$ cat config.mk
export PLATFORM = ihp-sg13g2
export DESIGN_NAME = pad_in_debounce
export DESIGN_NICKNAME = d
export VERILOG_FILES = /design/src/rtl/pad_in_debounce.sv
export SDC_FILE = /design/constraint.sdc
export NUM_CORES = 1
export LEC_CHECK = 0
export BUFFER_PORTS_ARGS = -buffer_cell sg13g2_buf_4
export CORE_MARGIN = 20
export CORE_UTILIZATION = 50
export DETAILED_ROUTE_END_ITERATION = 10
export GPL_TIMING_DRIVEN = 1
export PLACE_DENSITY = 0.71
export REMOVE_ABC_BUFFERS = 1
export SKIP_CTS_REPAIR_TIMING = 1
export SYNTH_ARGS = -nofsm -noshare
export SYNTH_HDL_FRONTEND = slang
export SYNTH_SLANG_ARGS = --single-unit
$ cat constraint.sdc
create_clock -name clk -period 1.4 [get_ports clk]
set_input_delay 0.07 -clock clk [delete_from_list [all_inputs] [get_ports clk]]
set_output_delay 0.07 -clock clk [all_outputs]
set_load 0.02 [all_outputs]
$ cat src/rtl/pad_in_debounce.sv
// Pad input conditioner: synchronises an asynchronous pad level, commits a new level only after
// DEBOUNCE_CYCLES consecutive equal samples, emits edge strobes and counts rejected glitches.
module pad_in_debounce #(
   parameter int   SYNC_STAGES     = 2,
   parameter int   CNT_W           = 16,
   parameter int   DEBOUNCE_CYCLES = 1000,
   parameter logic RESET_LEVEL     = 1'b0
) (
   input  logic       clk,
   input  logic       rst_n,
   input  logic       pad_in,
   input  logic       glitch_clr,
   output logic       level_out,
   output logic       rise_pulse,
   output logic       fall_pulse,
   output logic [7:0] glitch_cnt
);

   // state      | meaning
   // STABLE_LO  | committed level 0, synchronised input also 0
   // CHK_HI     | committed level 0, counting consecutive 1 samples
   // STABLE_HI  | committed level 1, synchronised input also 1
   // CHK_LO     | committed level 1, counting consecutive 0 samples
   localparam logic [1:0] ST_STABLE_LO = 2'd0;
   localparam logic [1:0] ST_CHK_HI    = 2'd1;
   localparam logic [1:0] ST_STABLE_HI = 2'd2;
   localparam logic [1:0] ST_CHK_LO    = 2'd3;

   localparam logic [1:0]             ST_RESET = RESET_LEVEL ? ST_STABLE_HI : ST_STABLE_LO;
   localparam logic [CNT_W-1:0]       CNT_LAST = CNT_W'(DEBOUNCE_CYCLES - 1);
   localparam logic [CNT_W-1:0]       CNT_ONE  = CNT_W'(1);
   localparam logic [SYNC_STAGES-1:0] SYNC_RST = {SYNC_STAGES{RESET_LEVEL}};

   logic [SYNC_STAGES-1:0] sync_q;
   logic                   s;

   logic [1:0]       state_q, state_d;
   logic [CNT_W-1:0] cnt_q, cnt_d;
   logic             level_q, level_d;
   logic             rise_q, rise_d;
   logic             fall_q, fall_d;
   logic [7:0]       gcnt_q, gcnt_d;
   logic             glitch;

   always_ff @(posedge clk or negedge rst_n) begin
      if (!rst_n) begin
         sync_q <= SYNC_RST;
      end else begin
         sync_q <= {sync_q[SYNC_STAGES-2:0], pad_in};
      end
   end

   assign s = sync_q[SYNC_STAGES-1];

   always_comb begin
      state_d = state_q;
      cnt_d   = cnt_q;
      level_d = level_q;
      rise_d  = 1'b0;
      fall_d  = 1'b0;
      glitch  = 1'b0;
      case (state_q)
         ST_STABLE_LO: begin
            if (s) begin
               state_d = ST_CHK_HI;
               cnt_d   = CNT_ONE;
            end
         end
         ST_CHK_HI: begin
            if (!s) begin
               state_d = ST_STABLE_LO;
               cnt_d   = '0;
               glitch  = 1'b1;
            end else if (cnt_q == CNT_LAST) begin
               state_d = ST_STABLE_HI;
               cnt_d   = '0;
               level_d = 1'b1;
               rise_d  = 1'b1;
            end else begin
               cnt_d = cnt_q + CNT_ONE;
            end
         end
         ST_STABLE_HI: begin
            if (!s) begin
               state_d = ST_CHK_LO;
               cnt_d   = CNT_ONE;
            end
         end
         ST_CHK_LO: begin
            if (s) begin
               state_d = ST_STABLE_HI;
               cnt_d   = '0;
               glitch  = 1'b1;
            end else if (cnt_q == CNT_LAST) begin
               state_d = ST_STABLE_LO;
               cnt_d   = '0;
               level_d = 1'b0;
               fall_d  = 1'b1;
            end else begin
               cnt_d = cnt_q + CNT_ONE;
            end
         end
         default: begin
            state_d = ST_RESET;
            cnt_d   = '0;
         end
      endcase
   end

   // A clear in the same cycle as a rejected pulse takes priority.
   always_comb begin
      gcnt_d = gcnt_q;
      if (glitch_clr) begin
         gcnt_d = 8'd0;
      end else if (glitch && (gcnt_q != 8'hFF)) begin
         gcnt_d = gcnt_q + 8'd1;
      end
   end

   always_ff @(posedge clk or negedge rst_n) begin
      if (!rst_n) begin
         state_q <= ST_RESET;
         cnt_q   <= '0;
         level_q <= RESET_LEVEL;
         rise_q  <= 1'b0;
         fall_q  <= 1'b0;
         gcnt_q  <= 8'd0;
      end else begin
         state_q <= state_d;
         cnt_q   <= cnt_d;
         level_q <= level_d;
         rise_q  <= rise_d;
         fall_q  <= fall_d;
         gcnt_q  <= gcnt_d;
      end
   end

   assign level_out  = level_q;
   assign rise_pulse = rise_q;
   assign fall_pulse = fall_q;
   assign glitch_cnt = gcnt_q;

endmodule

After elaboration in Yosys (flattened, before gate mapping)
Cells that the tools add are included.

Add/sub/neg operators: 2. Multipliers: 0. Div/mod/pow operators: 0. $lt $le $gt $ge: 0. Equal/unequal tests: 13. Shifts and indexed selects: 0. Multiplexer cells: 28. Bitwise operators: 0. Reduce and logical (&&, ||, !) cells: 7.

Operators with widths (number): $mux 16 (5); $pmux 16 s4 (1); $add 16x1->16 const B (1); $eq 16x10->1 const B (1); $mux 8 (2); $mux 2 (6); $ne 2x2->1 const B (6); $mux 1 (11); $add 8x1->8 const B (1); $ne 8x8->1 const B (1); $pmux 2 s4 (1); $ne 3x3->1 const B (2); $reduce_and 5->1 (1); $eq 2x2->1 const B (2); $pmux 1 s2 (2); $reduce_and 4->1 (1); $reduce_bool 2->1 (2); $eq 2x1->1 const B (1); $logic_not 2->1 (1); $reduce_and 2->1 (1); $logic_and 1x1->1 (1).

Register bits: 31. Bits in latches: 0. Bits in writable memories: 0. Bits in read-only memories: 0. Bits of input ports: 4. Output and inout bits: 11. Word-level logic and storage cells: 57. Memories: 0.

Longest topological paths before layout
Gate-level depths: netlist of run 1.

Depth in word-level cells: 5. Gate-level depth with buffers: 5. Depth with buffers taken out: 4.

Worst setup path after synthesis of run 1
No wires, ideal clock.

Path type: reg2reg. Start point: register sync_q[1]. End point: register gcnt_q[2] (netlist: glitch_cnt[2]). Setup time: 0.122 ns. Arrival time: 0.938 ns. Path slack: 0.340 ns. Stages on the path, launching flop included: 5. Buffers on the path: 0. Period minus slack after synthesis: 1.060 ns. Cell sequence: dfrbpq_1 > xnor2_1 > nand2_2 > nor3_1 > mux2_1.

Cells in the longest elaborated chain, start to end: 4.

Ends and longest elaborated chain: start, declared (line 34) `logic [SYNC_STAGES-1:0] sync_q;`; start signal, assigned (line 49) `sync_q <= {sync_q[SYNC_STAGES-2:0], pad_in};`; $mux 1 (on tied branches) (line 90, 70); $pmux 1 s2 * (line 62) `case (state_q)`; $logic_and 1x1->1 * (line 115) `end else if (glitch && (gcnt_q != 8'hFF)) begin`; $reduce_bool 2->1 (no source line) *; end signal, assigned (line 134) `gcnt_q <= gcnt_d;`; end, declared (line 42) `logic [7:0] gcnt_q, gcnt_d;`.

Mark *: on every way between the ends. The rest lies on a longest branch, timed or not. A chain may end at the register's enable or synchronous reset.

Worst setup path after layout of run 1
Start point: register sync_q[1]. End point: register cnt_q[8].

Cells in the longest elaborated chain, start to end: 2.

Ends and longest elaborated chain: $mux 16 (tied with other cells) (line 90) `if (s) begin`; $pmux 16 s4 or $reduce_and 2->1 (tied branches); end signal, assigned (line 130) `cnt_q <= cnt_d;`; end, declared (line 38) `logic [CNT_W-1:0] cnt_q, cnt_d;`.

Several ways; a longest one is shown, not always the timed one.

==> results of run 1 <==
==> final timing paths <==
path | from | to | slack [ps] | cells after the start
worst max-delay path | sync_q[1]$_DFF_PN0_ | cnt_q[8]$_DFFE_PN0P_ | 180 | 6
worst min-delay path | rst_n | glitch_cnt[2]$_DFFE_PN0P_ | 40 | 1
worst max register to register | sync_q[1]$_DFF_PN0_ | cnt_q[8]$_DFFE_PN0P_ | 180 | 6
worst min register to register | sync_q[0]$_DFF_PN0_ | sync_q[1]$_DFF_PN0_ | 200 | 0
max in group asynchronous | rst_n | glitch_cnt[1]$_DFFE_PN0P_ | 1060 | 2
min in group clk | sync_q[0]$_DFF_PN0_ | sync_q[1]$_DFF_PN0_ | 200 | 0
==> layout make-up <==
cell class	count	share of cell area (%)
clock buffers	9	3.70
inverters	11	1.69
flip-flops and latches	31	43.0
multi-input cells	139	41.7
clock inverters	1	0.154
repair buffers	31	9.80
==> logic make-up after synthesis <==
group | count (synthesis) | synth area share (%)
xor gates and xnor gates | 9 | 4.19
and+or+nand+nor | 88 | 28.3
DFF | 31 | 48.7
muxes | 6 | 3.55
AOI/OAI and AO/OA | 36 | 11.2
buffers and inverters | 19 | 3.96
==> worst max-delay path: cells and delay by family, from the launching register on <==
family | cells | cell delay [ps]
AOI/OAI and AO/OA | 3 | 300
xor gates and xnor gates | 1 | 240
buffers and inverters | 2 | 300
DFF | 1 | 250
==> per-stage QoR <==
step / instance area [sq um] / instances / power [uW] / worst slack (ps) / hold WS [ps]
after floorplan: 3050 / 181 / 1280 / 132 / 102
after global placement: 3370 / 210 / 1330 / 288 / 162
after detailed placement: 3370 / 210 / 1330 / 205 / 164
after CTS: 3500 / 220 / 1770 / 194 / -67.7
after global routing: 3530 / 222 / 1820 / 93.3 / 22.1
final: 3530 / 222 / 1750 / 185 / 43.8
==> synth_stat cells <==
cell type,number
a21o_1,1
a21oi_1,13
a221oi_1,3
a22oi_1,2
and2_1,3
and3_1,4
and4_1,6
buf_1,5
buf_2,3
dfrbpq_1,31
inv_1,11
mux2_1,5
mux2_2,1
nand2_1,17
nand2_2,1
nand2b_1,2
nand3_1,17
nand4_1,10
nor2_1,10
nor2b_1,4
nor3_1,4
nor3_2,1
nor4_1,1
nor4_2,3
o21ai_1,17
or3_1,5
xnor2_1,4
xor2_1,5
==> flip-flops by register name (all words and copies together) (netlist names) <==
signal / cells
cnt_q: 16
glitch_cnt: 8
state_q: 2
sync_q: 2
fall_pulse: 1
level_out: 1
rise_pulse: 1
==> metal layers <==
layer   up-vias  wire, microns  share of wire, %
Metal1      772              -                 -
Metal2      674           2900                53
Metal3       43           2380                43
Metal4        0            198               3.6
Metal5        -              0                 0
==> report_power, final <==
part	switching [uW]	internal, uW
Sequential	19.3	1220
Combinational	51.9	31.6
Clock	197	236
==> qor.yml, run 1 <==
clock_tree:
  htree_levels: 3
  cts_tree: "done"
  path_clk_slew_ps: 40
  clockRootBuffer: "buf_4"
  numCtsBuffers: 9
  cts.sinks: 31
  clk_latency_ps: 210
  ctsLongestPathBuffers: 2
pwr:
  power_leakage_uw: 0.166
  ir_drop_uv: 2700
  p_per_area_nw_per_um2: 496
floorplan:
  die_area_sq_um: 14100
  initial_core_util_pct: 52.3
  fp.coreArea_sq_um: 5950
  die_y_microns: 119
  placementRows: 20
  num_io_pins: 15
  dieWidth_microns: 119
  taps: 0
grt:
  metal3_usage_pct: 8.44
  gr-usage-metal2_pct: 14.4
  grt_pass1_vias: 1436
  use_metal4_pct: 0
  grt_pass1_wl_microns: 8470
  track_usage_pct: 5.51
  busiest_layer: "Metal2"
  overflow: 0
  grt_max_degree: 9
  antenna_found_initial: 0
timing:
  finalHoldViolCount: 0
  fin_crit_sh_pct: 86.8
  setup_viol: 0
  fanout_violations: 0
  fmaxAchievable_ghz: 0.823
  fin_skew_ps: 3.29
  finalSetupTns_ps: 0
  max_slew.worst_pin.slew_ps: 316
  post-route-min-period_ps: 1220
  maxSlewHeadroom_pct: 87.4
  grt_setup_unrepaired: "false"
  maxSlewViolCount: 0
routing:
  wl_per_cell_microns: 24.7
  routed_wl_microns: 5480
  ant_nets: 0
  drt_iter0_markers: 103
  vias: 1489
  drt_first_pass_iters: 4
  drc: 0
  avgViaCountPerCell: 6.71
setup_path:
  cp_slowest_stage_delay_ps: 250
  crit_type: "reg -> reg"
  crit_required_ps: 1480
  worst_path_max_delay_cell: "dfrbpq_1"
  worstPathArrival_ps: 1300
  crit_chain: "xnor2_1, buf_1, buf_2, a21o_1, o21ai_1, a22oi_1"
  end_kind: "flip-flop"
  path_max_fanout: 8
  critPathLaunchType: "flip-flop"
final_layout:
  fillCellCount: 325
  final_nets: 227
  antenna_cells: 0
  area_delta_synth_final_pct: 13.5
  final_core_util_pct: 59.4
  seq_area_sq_um: 1520
  layout_common_cells: "dfrbpq_1 (31), buf_4 (23), nand2_1 (17), nand3_1 (17), o21ai_1 (17)"
  multi_input_area_sq_um: 1470
  layout_commonest_cell: "dfrbpq_1"
  drive_gt1_share_pct: 13.5
yosys:
  synth.top_cell.area_share_pct: 48.7
  syn_area_per_cell_sq_um: 16.5
  synth_area_leaders: "dfrbpq_1 (49%), nand3_1 (5.0%), o21ai_1 (5.0%)"
  yosysWarningCount: 1
  synthCells: 189
  synth.distinct_cells: 28
  synth_area_sq_um: 3120
  ys_ff_latch: 31
  ys_seq_area_share_pct: 48.7
  synth_area_leader_cell: "dfrbpq_1"
flow_run:
  drv_cap: 0
placement:
  hpwl_microns: 4070
  gp_congestion: 0.470
  port-buffer-count: 14
worst_hold_path:
  hold_path_class: "in -> async"
outcome:
  status: "completed"
(Power assumes the default switching activity.)
==> run 2: changes to the inputs <==
--- a/config.mk
+++ b/config.mk
@@ -5,12 +5,13 @@
 export SDC_FILE = /design/constraint.sdc
 export NUM_CORES = 1
 export LEC_CHECK = 0
+export ABC_AREA = 1
 export BUFFER_PORTS_ARGS = -buffer_cell sg13g2_buf_4
 export CORE_MARGIN = 20
 export CORE_UTILIZATION = 50
 export DETAILED_ROUTE_END_ITERATION = 10
 export GPL_TIMING_DRIVEN = 1
-export PLACE_DENSITY = 0.71
+export PLACE_DENSITY = 0.73
 export REMOVE_ABC_BUFFERS = 1
 export SKIP_CTS_REPAIR_TIMING = 1
 export SYNTH_ARGS = -nofsm -noshare
==> constraint.sdc (replaced) <==
create_clock -name clk -period 1.14 [get_ports clk]
set_input_delay 0.057 -clock clk [delete_from_list [all_inputs] [get_ports clk]]
set_output_delay 0.057 -clock clk [all_outputs]
set_load 0.02 [all_outputs]
==> qor.yml, run 2 <==
yosys:
  synth.distinct_cells: 19  # -32%
  syn_area_per_cell_sq_um: 15.7  # -4.6%
  yosys-top-cells-count: "dfrbpq_1 (31), inv_1 (28), nor2_1 (25)"
  synthCells: 166  # -12%
  synth-compound-area-share_pct: 6.75  # -4.5 points
  yosysWarningCount: 1  # unchanged
  synth.most_common_cell: "dfrbpq_1"
  synth_area_leaders: "dfrbpq_1 (58%), nor2_1 (7.0%), nor3_1 (5.9%)"
  synth.top_cell.area_share_pct: 58.2  # +9.5 points
  synthMuxAreaShare_pct: 0  # -3.6 points
  synth_comb_area_leader: "simple AND/OR/NAND/NOR gates"
  synth-xor-area-share_pct: 0.556  # -3.6 points
  ys_seq_area_share_pct: 58.2  # +9.5 points
  synth_area_leader_cell: "dfrbpq_1"
  ys_ff_latch: 31  # unchanged
  ys.flop_type: "dfrbpq_1"
  synthSimpleGateAreaFrac_pct: 28.7  # +0.35 points
  synth_area_sq_um: 2610  # -16%
routing:
  ant_nets: 0  # unchanged
  wl_metal4_microns: 63  # -68%
  vias: 1362  # -8.5%
  drt_iter0_markers: 56  # -46%
  wl_metal2_microns: 2970  # +2.3%
  wl_per_cell_microns: 20.2  # -18%
  top_layer: "Metal4"
  avgViaCountPerCell: 5.51  # -18%
  drc: 0  # unchanged
  drt_first_pass_iters: 4  # unchanged
  metal3_wirelength_microns: 1950  # -18%
  routed_wl_microns: 4980  # -9.1%
outcome:
  status: "finished with violations"
  violations: "negative setup slack"
grt:
  track_usage_pct: 5.54  # +0.021 points
  grt_pass1_wl_microns: 7420  # -12%
  grt_pass1_vias: 1290  # -10%
  grt_max_degree: 9  # unchanged
  antenna_found_initial: 0  # unchanged
  overflow: 0  # unchanged
timing:
  maxSlewViolCount: 0  # unchanged
  fin_crit_sh_pct: 114  # +27 points
  grt_setup_unrepaired: "true"
  post-route-min-period_ps: 1300  # +83.7 ps
  fmaxAchievable_ghz: 0.770  # -6.4%
  maxSlewHeadroom_pct: 90.7  # +3.3 points
  fanout_violations: 0  # unchanged
  finalHoldViolCount: 0  # unchanged
  max_slew.worst_pin.slew_ps: 233  # -83.4 ps
  timing.final.ws_setup_ps: -159  # -344 ps
  fin_skew_ps: 5.64  # +2.35 ps
  setup_viol: 14  # +14
  finalSetupTns_ps: -934  # -934 ps
flow_run:
  drv_cap: 0  # unchanged
placement:
  gp_congestion: 0.464  # -1.3%
  hpwl_microns: 3370  # -17%
  pre_cts_slack_ps: -94.3  # -299 ps
  port-buffer-count: 14  # unchanged
clock_tree:
  htree_levels: 3  # unchanged
  clk_latency_ps: 220  # about the same
  clockRootBuffer: "buf_4"
  cts.sinks: 31  # unchanged
  cts_tree: "done"
  ctsLongestPathBuffers: 2  # unchanged
  numCtsBuffers: 9  # unchanged
  path_clk_slew_ps: 40  # about the same
final_layout:
  top_register: "cnt_q"
  layout_common_cells: "buf_1 (43), dfrbpq_1 (28), buf_4 (23)"
  layout_commonest_cell: "buf_1"
  final_nets: 252  # +11%
  area_delta_synth_final_pct: 37.4
  largest_reg_flops: 16  # unchanged
  final_core_util_pct: 73.2  # +14 points
  drive_gt1_share_pct: 33.6  # +20 points
  antenna_cells: 0  # unchanged
  fillCellCount: 216  # -34%
pwr:
  ir_drop_uv: 5780  # +110%
  p_per_area_nw_per_um2: 600  # +21%
  power_leakage_uw: 0.107  # -36%
setup_path:
  rrSetupSlack_ps: -160  # -340 ps
  rr_worst_depth: 16  # +10
  crit_type: "reg -> reg"
  r2r_end: "cnt_q[2]$_DFFE_PN0P_"
  timing.rr.start: "cnt_q[2]$_DFFE_PN0P_"
  critPathLaunchType: "flip-flop"
  worstPathArrival_ps: 1390  # +90 ps
  crit_required_ps: 1230  # -250 ps
  end_kind: "flip-flop"
  path_max_fanout: 2  # -6
floorplan:
  initial_core_util_pct: 53.3  # +0.91 points
  placementRows: 18  # -10%
  die_y_microns: 112  # -5.6%
  die_area_sq_um: 12600  # -11%
  dieWidth_microns: 112  # -5.6%
  num_io_pins: 15  # unchanged
  fp.coreArea_sq_um: 4900  # -18%
  taps: 0  # unchanged
worst_hold_path:
  hold_path_class: "in -> async"
==> run 2: cell count changes after synthesis, moves of 6 or more <==
cell	before	now
a21oi_1	13	7
and4_1	6	0
inv_1	11	28
nand3_1	17	8
nand4_1	10	3
nor2_1	10	25
nor3_1	4	17
o21ai_1	17	11
==> run 2: logic make-up after synthesis <==
kind of cell	count (synthesis)
AND/OR/NAND/NOR	87
flip-flops	31
buffers and inverters	28
AO/OA/AOI/OAI	19
XOR/XNOR	1
==> run 2: layout make-up <==
cell class                      count  area (sq um)  area share (%)
Clock buffer                        9           131            3.64
Clock inverter                      1          5.44           0.152
Inverter                           28           169            4.71
Multi-Input combinational cell    107          1100            30.7
Sequential cell                    31          1520            42.5
Timing Repair Buffer               71           657            18.3
==> run 2: worst max path at each step <==
stage,slack (ps),from,endpoint,depth (start not counted)
after floorplan,-30,glitch_cnt[0]$_DFFE_PN0P_,glitch_cnt[1]$_DFFE_PN0P_,11
after global placement,-30,cnt_q[1]$_DFFE_PN0P_,cnt_q[9]$_DFFE_PN0P_,10
after detailed placement,-90,cnt_q[1]$_DFFE_PN0P_,cnt_q[9]$_DFFE_PN0P_,10
after CTS,-120,cnt_q[1]$_DFFE_PN0P_,cnt_q[9]$_DFFE_PN0P_,10
after global routing,-290,cnt_q[2]$_DFFE_PN0P_,cnt_q[2]$_DFFE_PN0P_,16
final,-160,cnt_q[2]$_DFFE_PN0P_,cnt_q[2]$_DFFE_PN0P_,16
==> run 2: per-layer routing <==
layer | vias to the layer above | track usage (%)
Metal1 | 721 | -
Metal2 | 616 | 14.8
Metal3 | 25 | 8.23
Metal4 | 0 | 0
Metal5 | - | 0
==> run 2: critical path: stages, from the launching register on <==
cell and delay (ps):
dfrbpq_1 190, buf_1 70, buf_1 60, buf_1 60
buf_1 60, buf_1 70, buf_1 60, buf_1 60
buf_1 70, buf_1 60, buf_1 60, buf_1 70
buf_1 80, inv_2 40, nand2_2 30, nand3_1 80
o21ai_1 50
==> run 2: through the flow <==
stage	instances	area (sq um)	hold slack, ps	power, uW
CTS	220	3170	-77.7	2130
global placement	210	3040	152	1590
detailed placement	210	3040	152	1600
floorplan	166	2610	89.2	1550
global route	247	3590	28.1	2220
finish	247	3590	42.4	2150
==> run 2: power breakdown <==
group | switching [uW] | internal (uW)
Clock | 250 | 290
Sequential | 7.99 | 1490
Combinational | 65.9 | 47.6
Total | 324 | 1830
==> run 3: changes to the inputs <==
==> constraint.sdc (replaced) <==
create_clock -name clk -period 1.14 [get_ports clk]
set_input_delay 0.228 -clock clk [delete_from_list [all_inputs] [get_ports clk]]
set_output_delay 0.228 -clock clk [all_outputs]
set_load 0.02 [all_outputs]
==> qor.yml, run 3 (synthesis gave the netlist of run 2 again) <==
grt:
  metal3_usage_pct: 7.59  # -0.64 points
  track_usage_pct: 5.27  # -0.27 points
  overflow: 0  # unchanged
  busiest_layer: "Metal2"
  grt_pass1_wl_microns: 7100  # -4.3%
  antenna_found_initial: 0  # unchanged
  grt_max_degree: 9  # unchanged
  gr-usage-metal2_pct: 14.4  # -0.39 points
  use_metal4_pct: 0  # unchanged
  grt_pass1_vias: 1245  # -3.5%
setup_path:
  startpoint: "cnt_q[2]$_DFFE_PN0P_"
  crit_type: "reg -> reg"
  crit_required_ps: 1230  # about the same
  crit_chain: "nand3_1, buf_1, buf_2, inv_2, nand3_1, nor3_2, buf_1, buf_2, buf_1, a21oi_1"
  worst_path_max_delay_cell: "dfrbpq_1"
  cp_slowest_stage_delay_ps: 190  # about the same
  timing.rr.start: "cnt_q[2]$_DFFE_PN0P_"
  worstPathArrival_ps: 1350  # -40 ps
  crit_buf_inv: 6  # -7
  path_max_fanout: 4  # +2
  critPathLaunchType: "flip-flop"
  cp_top_family: "buffers and inverters"
  cpMostUsedCell: "buf_1"
  end_kind: "flip-flop"
final_layout:
  antenna_cells: 0  # unchanged
  largest_reg_flops: 16  # unchanged
  postLayoutCellArea_sq_um: 3550  # -1.1%
  layout_commonest_cell: "buf_1"
  area_delta_synth_final_pct: 36.0
  drive_gt1_share_pct: 36.4  # +2.8 points
  seq_area_sq_um: 1530  # +0.36%
  final_nets: 244  # -3.2%
  fillCellCount: 225  # +4.2%
  layout_common_cells: "buf_1 (38), dfrbpq_1 (25), buf_4 (23)"
  top_register: "cnt_q"
  final_core_util_pct: 72.4  # -0.78 points
  multi_input_area_sq_um: 1110  # +0.66%
floorplan:
  fp.coreArea_sq_um: 4900  # unchanged
  taps: 0  # unchanged
  dieWidth_microns: 112  # unchanged
  placementRows: 18  # unchanged
  die_area_sq_um: 12600  # unchanged
  initial_core_util_pct: 53.3  # unchanged
  num_io_pins: 15  # unchanged
  die_y_microns: 112  # unchanged
timing:
  post-route-min-period_ps: 1260  # -42.6 ps
  finalHoldViolCount: 0  # unchanged
  timing.final.ws_setup_ps: -116  # +42.6 ps
  maxSlewViolCount: 0  # unchanged
  fin_crit_sh_pct: 110  # -3.7 points
  maxSlewHeadroom_pct: 90.7  # about the same
  grt_setup_unrepaired: "true"
  whs_ps: 97.2  # +54.8 ps
  fin_skew_ps: 4.69  # -0.952 ps
  fanout_violations: 0  # unchanged
  fmaxAchievable_ghz: 0.796  # +3.4%
  max_slew.worst_pin.slew_ps: 233  # +0.507 ps
  setup_viol: 17  # +3
routing:
  routed_wl_microns: 5380  # +7.9%
  avgViaCountPerCell: 5.90  # +7.0%
  wl_metal2_microns: 2950  # -0.81%
  wl_per_cell_microns: 22.5  # +11%
  drt_first_pass_iters: 4  # unchanged
  wl_metal4_microns: 313  # +400%
  ant_nets: 0  # unchanged
  drc: 0  # unchanged
  drt_iter0_markers: 85  # +52%
  vias: 1410  # +3.5%
  metal3_wirelength_microns: 2110  # +8.5%
placement:
  dpl_cell_area_sq_um: 3030  # -0.18%
  pre_cts_slack_ps: -83.8  # +10.5 ps
  port-buffer-count: 14  # unchanged
  gp_congestion: 0.464  # about the same
  hpwl_microns: 3470  # +2.9%
pwr:
  p_per_area_nw_per_um2: 607  # +1.2%
  power_uw: 2150  # +0.15%
  power_leakage_uw: 0.107  # about the same
  ir_drop_uv: 4490  # -22%
clock_tree:
  clockRootBuffer: "buf_4"
  numCtsBuffers: 9  # unchanged
  ctsLongestPathBuffers: 2  # unchanged
  clk_latency_ps: 220  # about the same
  path_clk_slew_ps: 40  # about the same
  cts_tree: "done"
  cts.sinks: 31  # unchanged
  htree_levels: 3  # unchanged
flow_run:
  drv_cap: 0  # unchanged
worst_hold_path:
  hold_path_class: "in -> reg"
  hp-start: "pad_in"
outcome:
  violations: "negative setup slack"
  status: "finished with violations"
-- run 3: worst paths after layout --
| kind | end | slack, ps | cells after the start |
|---|---|---|---|
| worst max-delay path | state_q[0]$_DFFE_PN0P_ | -120 | 10 |
| worst min-delay path | sync_q[0]$_DFF_PN0_ | 100 | 1 |
| worst max register to register | state_q[0]$_DFFE_PN0P_ | -120 | 10 |
| worst min register to register | sync_q[1]$_DFF_PN0_ | 200 | 0 |
| max in group asynchronous | state_q[0]$_DFFE_PN0P_ | 630 | 2 |
| min in group asynchronous | glitch_cnt[6]$_DFFE_PN0P_ | 210 | 1 |
-- run 3: power breakdown --
group	total, uW	internal [uW]	switching (uW)
Combinational	111	44.5	66.6
Clock	544	291	254
Sequential	1500	1490	7.99
-- run 3: stage by stage --
stage	instances	TNS (ps)
finish	239	-1200
global route	239	-3750
CTS	220	-512
detailed placement	210	-305
global placement	210	-107
floorplan	166	-58.2
-- run 3: cell type report --
cell class                 count  share of cell area, %
multi-input combinational    107                   31.2
inverter                      28                   4.71
sequential                    31                   43.1
clock buffer                   9                   3.68
timing repair buffer          63                   17.1
clock inverter                 1                  0.153
-- run 3: metal layers --
| layer | up-vias | part of all wire [%] |
|---|---|---|
| Metal1 | 709 | - |
| Metal2 | 646 | 55 |
| Metal3 | 55 | 39 |
| Metal4 | 0 | 5.8 |
| Metal5 | - | 0 |
-- run 3: worst register-to-register path, stage by stage, from the launching register on --
cell and delay, ps:
dfrbpq_1 190, nand3_1 130, buf_1 100, buf_2 80, inv_2 40, nand3_1 90
nor3_2 160, buf_1 110, buf_2 80, buf_1 80, a21oi_1 70
